`config.mk`:
```
export PLATFORM = asap7
export DESIGN_NAME = dense_neuron_mac
export DESIGN_NICKNAME = d
export VERILOG_FILES = /design/src/rtl/nn_pkg.sv /design/src/rtl/fx_round_sat.sv /design/src/rtl/dense_neuron_mac.sv
export SDC_FILE = /design/constraint.sdc
export NUM_CORES = 2
export LEC_CHECK = 0
export BUFFER_PORTS_ARGS = -buffer_cell BUFx2_ASAP7_75t_R
export CAP_MARGIN = 20
export CORE_MARGIN = 2.5
export CORE_UTILIZATION = 59
export CORNER = TC
export DETAILED_ROUTE_END_ITERATION = 10
export PLACE_DENSITY = 0.87
export SYNTH_ARGS = -nofsm -noshare
export SYNTH_HDL_FRONTEND = slang
export SYNTH_SLANG_ARGS = --single-unit
```
`constraint.sdc`:
```
# times in ps, capacitances in fF
create_clock -name clk -period 1190 [get_ports clk]
set_input_delay 59.5 -clock clk [delete_from_list [all_inputs] [get_ports clk]]
set_output_delay 59.5 -clock clk [all_outputs]
set_load 5 [all_outputs]
```
`src/rtl/nn_pkg.sv`:
```
// Shared constants and types for the nn datapath stages.
package nn_pkg;

  // Signed fixed-point format: N-bit words with FRAC fractional bits.
  localparam int unsigned N    = 32;
  localparam int unsigned FRAC = 11;
  localparam int          ONE  = 1 << FRAC;

  typedef enum logic [1:0] {
    StIdle,
    StAccum,
    StFinal,
    StOut
  } state_e;

  typedef logic signed [N-1:0] word_t;

endpackage

```
`src/rtl/fx_round_sat.sv`:
```
// Rounds a wide accumulator back to N-bit fixed point, saturates, and
// optionally applies ReLU. Purely combinational.
module fx_round_sat #(
  parameter int unsigned N     = nn_pkg::N,
  parameter int unsigned FRAC  = nn_pkg::FRAC,
  parameter int unsigned ACC_W = 2 * nn_pkg::N + 9
) (
  input  logic signed [ACC_W-1:0] acc,
  input  logic                    relu_en,
  output logic signed [N-1:0]     out,
  output logic                    sat
);

  // Half an LSB of the output format, so the shift rounds half toward +inf.
  localparam logic signed [ACC_W-1:0] Half = {{(ACC_W-1){1'b0}}, 1'b1} << (FRAC - 1);
  localparam logic signed [ACC_W-1:0] MaxV = {{(ACC_W-N+1){1'b0}}, {(N-1){1'b1}}};
  localparam logic signed [ACC_W-1:0] MinV = {{(ACC_W-N+1){1'b1}}, {(N-1){1'b0}}};

  logic signed [ACC_W-1:0] rounded;
  logic signed [ACC_W-1:0] scaled;
  logic signed [N-1:0]     res;

  // Round, clamp to the N-bit signed range, then ReLU on the clamped value.
  always_comb begin
    rounded = acc + Half;
    scaled  = rounded >>> FRAC;
    sat     = 1'b0;
    res     = scaled[N-1:0];
    if (scaled > MaxV) begin
      res = {1'b0, {(N-1){1'b1}}};
      sat = 1'b1;
    end else if (scaled < MinV) begin
      res = {1'b1, {(N-1){1'b0}}};
      sat = 1'b1;
    end
    // sat reports the clamp even when ReLU then zeroes the result.
    if (relu_en && res[N-1]) begin
      res = '0;
    end
    out = res;
  end

endmodule

```
`src/rtl/dense_neuron_mac.sv`:
```
// Single-neuron multiply-accumulate stage: bias + sum(x*w), rounded and
// saturated to N-bit fixed point, with optional ReLU.
module dense_neuron_mac #(
  parameter int unsigned N     = nn_pkg::N,
  parameter int unsigned FRAC  = nn_pkg::FRAC,
  parameter int unsigned LEN_W = 9,
  parameter int unsigned ACC_W = 2 * N + LEN_W
) (
  input  logic                    clk,
  input  logic                    rst,
  input  logic                    start,
  input  logic        [LEN_W-1:0] len,
  input  logic signed [N-1:0]     bias,
  input  logic                    relu_en,
  input  logic                    in_valid,
  output logic                    in_ready,
  input  logic signed [N-1:0]     x,
  input  logic signed [N-1:0]     w,
  output logic                    out_valid,
  input  logic                    out_ready,
  output logic signed [N-1:0]     out,
  output logic                    sat,
  output logic                    busy,
  output logic                    done
);

  import nn_pkg::*;

  state_e                  state_q;
  logic signed [ACC_W-1:0] acc_q;
  logic        [LEN_W-1:0] count_q;
  logic                    relu_q;
  logic                    in_ready_q;
  logic                    out_valid_q;
  logic                    busy_q;
  logic                    done_q;
  logic signed [N-1:0]     out_q;
  logic                    sat_q;

  logic signed [2*N-1:0]   prod;
  logic signed [ACC_W-1:0] prod_ext;
  logic signed [ACC_W-1:0] acc_init;
  logic signed [N-1:0]     rs_out;
  logic                    rs_sat;

  assign prod     = x * w;
  assign prod_ext = $signed({{(ACC_W-2*N){prod[2*N-1]}}, prod});
  // Bias is aligned to the product scale (2*FRAC fractional bits).
  assign acc_init = $signed({{(ACC_W-N){bias[N-1]}}, bias}) <<< FRAC;

  fx_round_sat #(
    .N     (N),
    .FRAC  (FRAC),
    .ACC_W (ACC_W)
  ) u_round_sat (
    .acc     (acc_q),
    .relu_en (relu_q),
    .out     (rs_out),
    .sat     (rs_sat)
  );

  // Control FSM with accumulator, beat counter and registered outputs.
  always_ff @(posedge clk or negedge rst) begin
    if (!rst) begin
      state_q     <= StIdle;
      acc_q       <= '0;
      count_q     <= '0;
      relu_q      <= 1'b0;
      in_ready_q  <= 1'b0;
      out_valid_q <= 1'b0;
      busy_q      <= 1'b0;
      done_q      <= 1'b0;
      out_q       <= '0;
      sat_q       <= 1'b0;
    end else begin
      done_q <= 1'b0;
      unique case (state_q)
        StIdle: begin
          if (start) begin
            acc_q   <= acc_init;
            count_q <= len;
            relu_q  <= relu_en;
            busy_q  <= 1'b1;
            if (len != '0) begin
              state_q    <= StAccum;
              in_ready_q <= 1'b1;
            end else begin
              state_q <= StFinal;
            end
          end
        end
        StAccum: begin
          if (in_valid && in_ready_q) begin
            acc_q   <= acc_q + prod_ext;
            count_q <= count_q - LEN_W'(1);
            if (count_q == LEN_W'(1)) begin
              state_q    <= StFinal;
              in_ready_q <= 1'b0;
            end
          end
        end
        StFinal: begin
          out_q       <= rs_out;
          sat_q       <= rs_sat;
          out_valid_q <= 1'b1;
          state_q     <= StOut;
        end
        StOut: begin
          if (out_ready) begin
            out_valid_q <= 1'b0;
            busy_q      <= 1'b0;
            done_q      <= 1'b1;
            state_q     <= StIdle;
          end
        end
        default: state_q <= StIdle;
      endcase
    end
  end

  assign in_ready  = in_ready_q;
  assign out_valid = out_valid_q;
  assign out       = out_q;
  assign sat       = sat_q;
  assign busy      = busy_q;
  assign done      = done_q;

endmodule

```
; ---- After elaboration in Yosys (flattened, before gate mapping)
; Cells that the tools add are included.
[totals]
word_cells = 66
regBits = 122
inputBits = 111
[classes]
multipliers = 1
mux = 28
n_addsub = 3
n_eq_ne = 9
magnitude_cmp = 2
reduce_logical = 13
[op_table]
columns = operator, n
row1 = 2-to-1 mux 73 bit, 2
row2 = case mux 73 bit (2 select lines), 1
row3 = 2-to-1 mux 32 bit, 3
row4 = adder 73 x 12 -> 73 bit (second input constant), 1
row5 = adder 73 x 64 -> 73 bit, 1
row6 = multiplier 32 x 32 -> 64 bit, 1
row7 = greater-than comparator 62 x 32 -> 1 bit (second input constant), 1
row8 = < comparator 62 x 32 -> 1 bit (second input constant), 1
row9 = 2-to-1 mux 9 bit, 2
row10 = case mux 9 bit (2 select lines), 1
row11 = 2-to-1 mux 1 bit, 10
row12 = 2-to-1 mux 2 bit, 5
row13 = inequality test 2 bit (second input constant), 5
row14 = equality test 9 x 1 -> 1 bit (second input constant), 1
row15 = nonzero test 9 bit, 1
row16 = subtractor 9 x 1 -> 9 bit (second input constant), 1
row17 = case mux 2 bit (4 select lines), 1
row18 = case mux 1 bit (2 select lines), 3
row19 = AND reduction 3 bit, 2
row20 = nonzero test 2 bit, 3
row21 = AND reduction 5 bit, 1
row22 = equality test 2 bit (second input constant), 2
row23 = AND reduction 2 bit, 2
row24 = AND reduction 4 bit, 1
row25 = other kinds (3), 4

; ---- Longest topological paths before layout
[logic_depth]
depth_word = 6
mapped_depth = 34
ltp_nobuf = 31

; ---- Cells and area by module
; Synthesis repeated with hierarchy kept, for this count alone.
[unflattened]
hier_cells = 6675
area_unflattened_um2 = 720.996
[modules_own_cells]
columns = mod, seq_area_each_um2, cells_per_inst, area_each_um2, instances
row1 = dense_neuron_mac, 46.248, 6350, 683.962, 1
row2 = fx_round_sat, 0.000, 325, 37.033, 1

; ---- Least setup slack after synthesis
; OpenSTA, ideal clock, no wires.
[synth_path]
kind = input-to-reg
start = in w[9]
end = reg acc_q[70]
cell_stages = 24
setup_ps = 21.4
required_ps = 1168.6
path_slack_ps = -63.9
n_path_buf = 1
arrival_time_ps = 1232.5
cell_sequence = BUFx2 > XNOR2x2 > XNOR2x2 > AND2x2 > XOR2x2 > OA21x2 > AO21x1 > FAx1 > FAx1 > FAx1 > INVx1 > FAx1 > INVx1 > FAx1 > XOR2x2 > AND2x2 > AND3x1 > NAND2x1 > OA211x2 > OR3x1 > OA211x2 > OA21x2 > XNOR2x2 > AO221x1
[synth_between]
elab_chain_len = 4
[synth_lines]
columns = item, line
row1 = start: declaration, dense_neuron_mac.sv:18  ; input logic signed [N-1:0] w,
row2 = multiplier 32 x 32 -> 64 bit, dense_neuron_mac.sv:46  ; assign prod = x * w;
row3 = adder 73 x 64 -> 73 bit, dense_neuron_mac.sv:94  ; acc_q <= acc_q + prod_ext;
row4 = 2-to-1 mux 73 bit, dense_neuron_mac.sv:93  ; if (in_valid && in_ready_q) begin
row5 = case mux 73 bit (2 select lines), dense_neuron_mac.sv:77  ; unique case (state_q)
row6 = end signal: assignment, dense_neuron_mac.sv:80  ; acc_q <= acc_init;
row7 = end signal: assignment, dense_neuron_mac.sv:94
row8 = end: declaration, dense_neuron_mac.sv:30  ; logic signed [ACC_W-1:0] acc_q;
; Every way passes these cells. The select of a mux whose other input is x is not followed.
; A chain may end at the register's enable or synchronous reset.

; ---- Worst setup path in the final report
[layout_path]
start = in w[24]
end = reg acc_q[70]
; Same word-level chain as after synthesis.

==> flow_metrics.tcl <==
set metrics [dict create \
    detailed_place_hpwl_um 13330 \
    cts_buffers 17 \
    cp-end-kind "flip-flop" \
    start_kind "primary input" \
    num_vias 47730 \
    netlist-cell-type-count 38 \
    max_stage_delay_ps 85 \
    drive_gt1_share_pct 34.66 \
    die_x_um 38.97 \
    portBuffers 147 \
    slew_viol_final 0 \
    ctsHoldBuffers 0 \
    cts_setup_buffers 0 \
    r2r_setup_slack_ps 95 \
    synth_seq_area_share_pct 6.795 \
    grt_pass1_vias 48080 \
    violations "hold timing" \
    hold_class "in2async" \
    r2r_end "acc_q[60]$_DFFE_PN0P_" \
    tritoncts "built" \
    arrival_ps 1159 \
    crit_path_frequent_cell "FAx1" \
    clk_latency_ps 82 \
    syn_area_um2 680.6 \
    cap_violations 0 \
    cts.sinks 122 \
    clk_pin_slew_worst_paths_ps 15 \
    gp_congestion 0.6318 \
    grt_pass1_wl_um 24580 \
    antenna_cells 0 \
    hold_slack_ps -0.8872 \
    drc 0 \
    ioPinCount 148 \
    cp.required_ps 1245 \
    status "complete, but fails checks" \
    cts_max_path_buffers 2 \
    first_pass_iters 5 \
    cp_max_fo 34 \
    rsz0062_at_grt "no" \
    final_common_cell "INVx1" \
    track_usage_pct 12.31 \
    ys_ff_latch 122 \
    reg2reg_depth 27 \
    grt_max_degree 67 \
    grt_overflow 0 \
    finalCritPeriodShare_pct 92.77 \
    vias_per_cell 7.148 \
    cts_resized 0 \
    routed_wirelength_um 15210 \
    ant_nets 0 \
    m3_usage_pct 27.70 \
    max_freq_ghz 0.9058 \
    slew_headroom_pct 21.34 \
    initial_core_util_pct 59.47 \
    m4_usage_pct 3.570 \
    fin_crit_ps 1104 \
    cts_max_level 4 \
    drtIter0Drc 1049 \
    rows 125 \
    r2r_start "acc_q[9]$_DFFE_PN0P_" \
    cts_root_buffer "BUFx8" \
    syn_inst 6276 \
    fin_setup_tns_ps 0 \
    core_area_um2 1145 \
    nets 7584 \
    finalHoldViolCount 2 \
    die_area_um2 1518 \
    busiest_layer "M3" \
    setup_violations 0 \
    syn_avg_cell_area_um2 0.1085 \
    path_class "in2reg" \
    cp_slowest_cell "FAx1" \
    ys.warnings.count 1 \
    die_h_um 38.97 \
    wl_per_cell_um 2.278 \
    syn_to_final_growth_pct 3.123 \
    tightest_slew_ps 251.7 \
    layout_common_cells "INVx1 (1,956), FAx1 (1,122), AND2x2 (1,048), XNOR2x2 (332), XOR2x2 (184)" \
    fin_skew_ps 10.35 \
    grtUsagem2_pct 25.84 \
]
[metrics by stage]
stage / hold WS (ps) / setup slack, ps / std cells / instance area [um^2] / util [%]
global route: 4.977 / 48.98 / 6677 / 701.9 / 61.33
finish: -0.8872 / 86.03 / 6677 / 701.9 / 61.33
global placement: 56.85 / 45.18 / 6645 / 692.5 / 60.50
CTS: 4.990 / 103.9 / 6677 / 701.9 / 61.33
floorplan: 38.34 / 1.237 / 6397 / 686.3 / -
detailed placement: 57.40 / 25.79 / 6645 / 692.5 / 60.50
[worst max-delay path by stage]
stage	startpoint	end	slack, ps	cells after the start
after detailed placement	w[24]	acc_q[70]$_DFFE_PN0P_	26	27
after global routing	w[24]	acc_q[70]$_DFFE_PN0P_	49	27
final	w[24]	acc_q[70]$_DFFE_PN0P_	86	27
after CTS	w[24]	acc_q[70]$_DFFE_PN0P_	104	27
after global placement	w[24]	acc_q[70]$_DFFE_PN0P_	45	27
after floorplan	w[9]	acc_q[70]$_DFFE_PN0P_	1	23
[cells in the mapped netlist (all sizes together)]
cell          n  area (um^2)
OA222         1       0.1750
OR4          21        2.143
INV        1956        85.56
OA22          2       0.2916
NOR2        108        9.448
TIEHI         1      0.04374
OAI22         8        1.166
AND5          5       0.5832
AND3         64        5.599
OA211        21        2.449
BUF         300        21.90
OR2          98        8.573
MAJ         104        13.65
OAI21        52        6.065
NOR3          1       0.1604
OR3          58        5.074
AO221        52        7.582
OA31          2       0.4374
AO21        158        13.82
NAND2       182        15.92
AND2       1051        91.94
OA21        141        14.39
FA         1122        229.0
XNOR2       333        53.42
NAND3         2       0.3208
AOI211        3       0.5249
AOI21        21        2.449
DFFASRHQN   122        46.25
AO32         61        7.115
XOR2        184        29.51
AOI221        1       0.2041
OR5          14        1.633
AND4         15        1.531
AO22          4       0.5249
AOI22         7        1.021
AO33          1       0.1458
[cell families after synthesis]
group                    synth area share (%)
XOR/XNOR                                12.18
flip-flops                              6.795
buffers and inverters                   15.79
AO/OA/AOI/OAI                           8.575
AND/OR/NAND/NOR                         21.00
adder cells (fa/ha/maj)                 35.65
other                                0.006426
[layer usage]
metal	routed length [um]	vias up
M1	-	15560
M2	3845	27330
M3	8267	4479
M4	2585	356
M5	509	6
M6	1	0
M7	0	-
[sequential cells by signal, summed over array words and instances (netlist names)]
name       cells
done           1
relu_q         1
state_q        2
acc_q         73
out           32
sat            1
count_q        9
in_ready       1
out_valid      1
busy           1
[worst max-delay path: cells and delay by family]
kind / cells / cell delay (ps)
simple gates: 5 / 107
fa+ha+maj: 7 / 443
compound gates: 5 / 148
buf+inv: 6 / 191
xor+xnor: 4 / 174
[final cells by class]
class                      count  area (um^2)
tie                          122        5.336
tap                          313        9.127
timing repair buffer         235        19.01
multi-input combinational   3897        527.2
fill                        5221        442.6
inverter                    1956        85.56
sequential                   122        46.25
clock inverter                15        4.112
clock buffer                  17        5.307
Power is not shown: default switching activity piles up to over one toggle a cycle in this logic, so the estimate is an artifact.
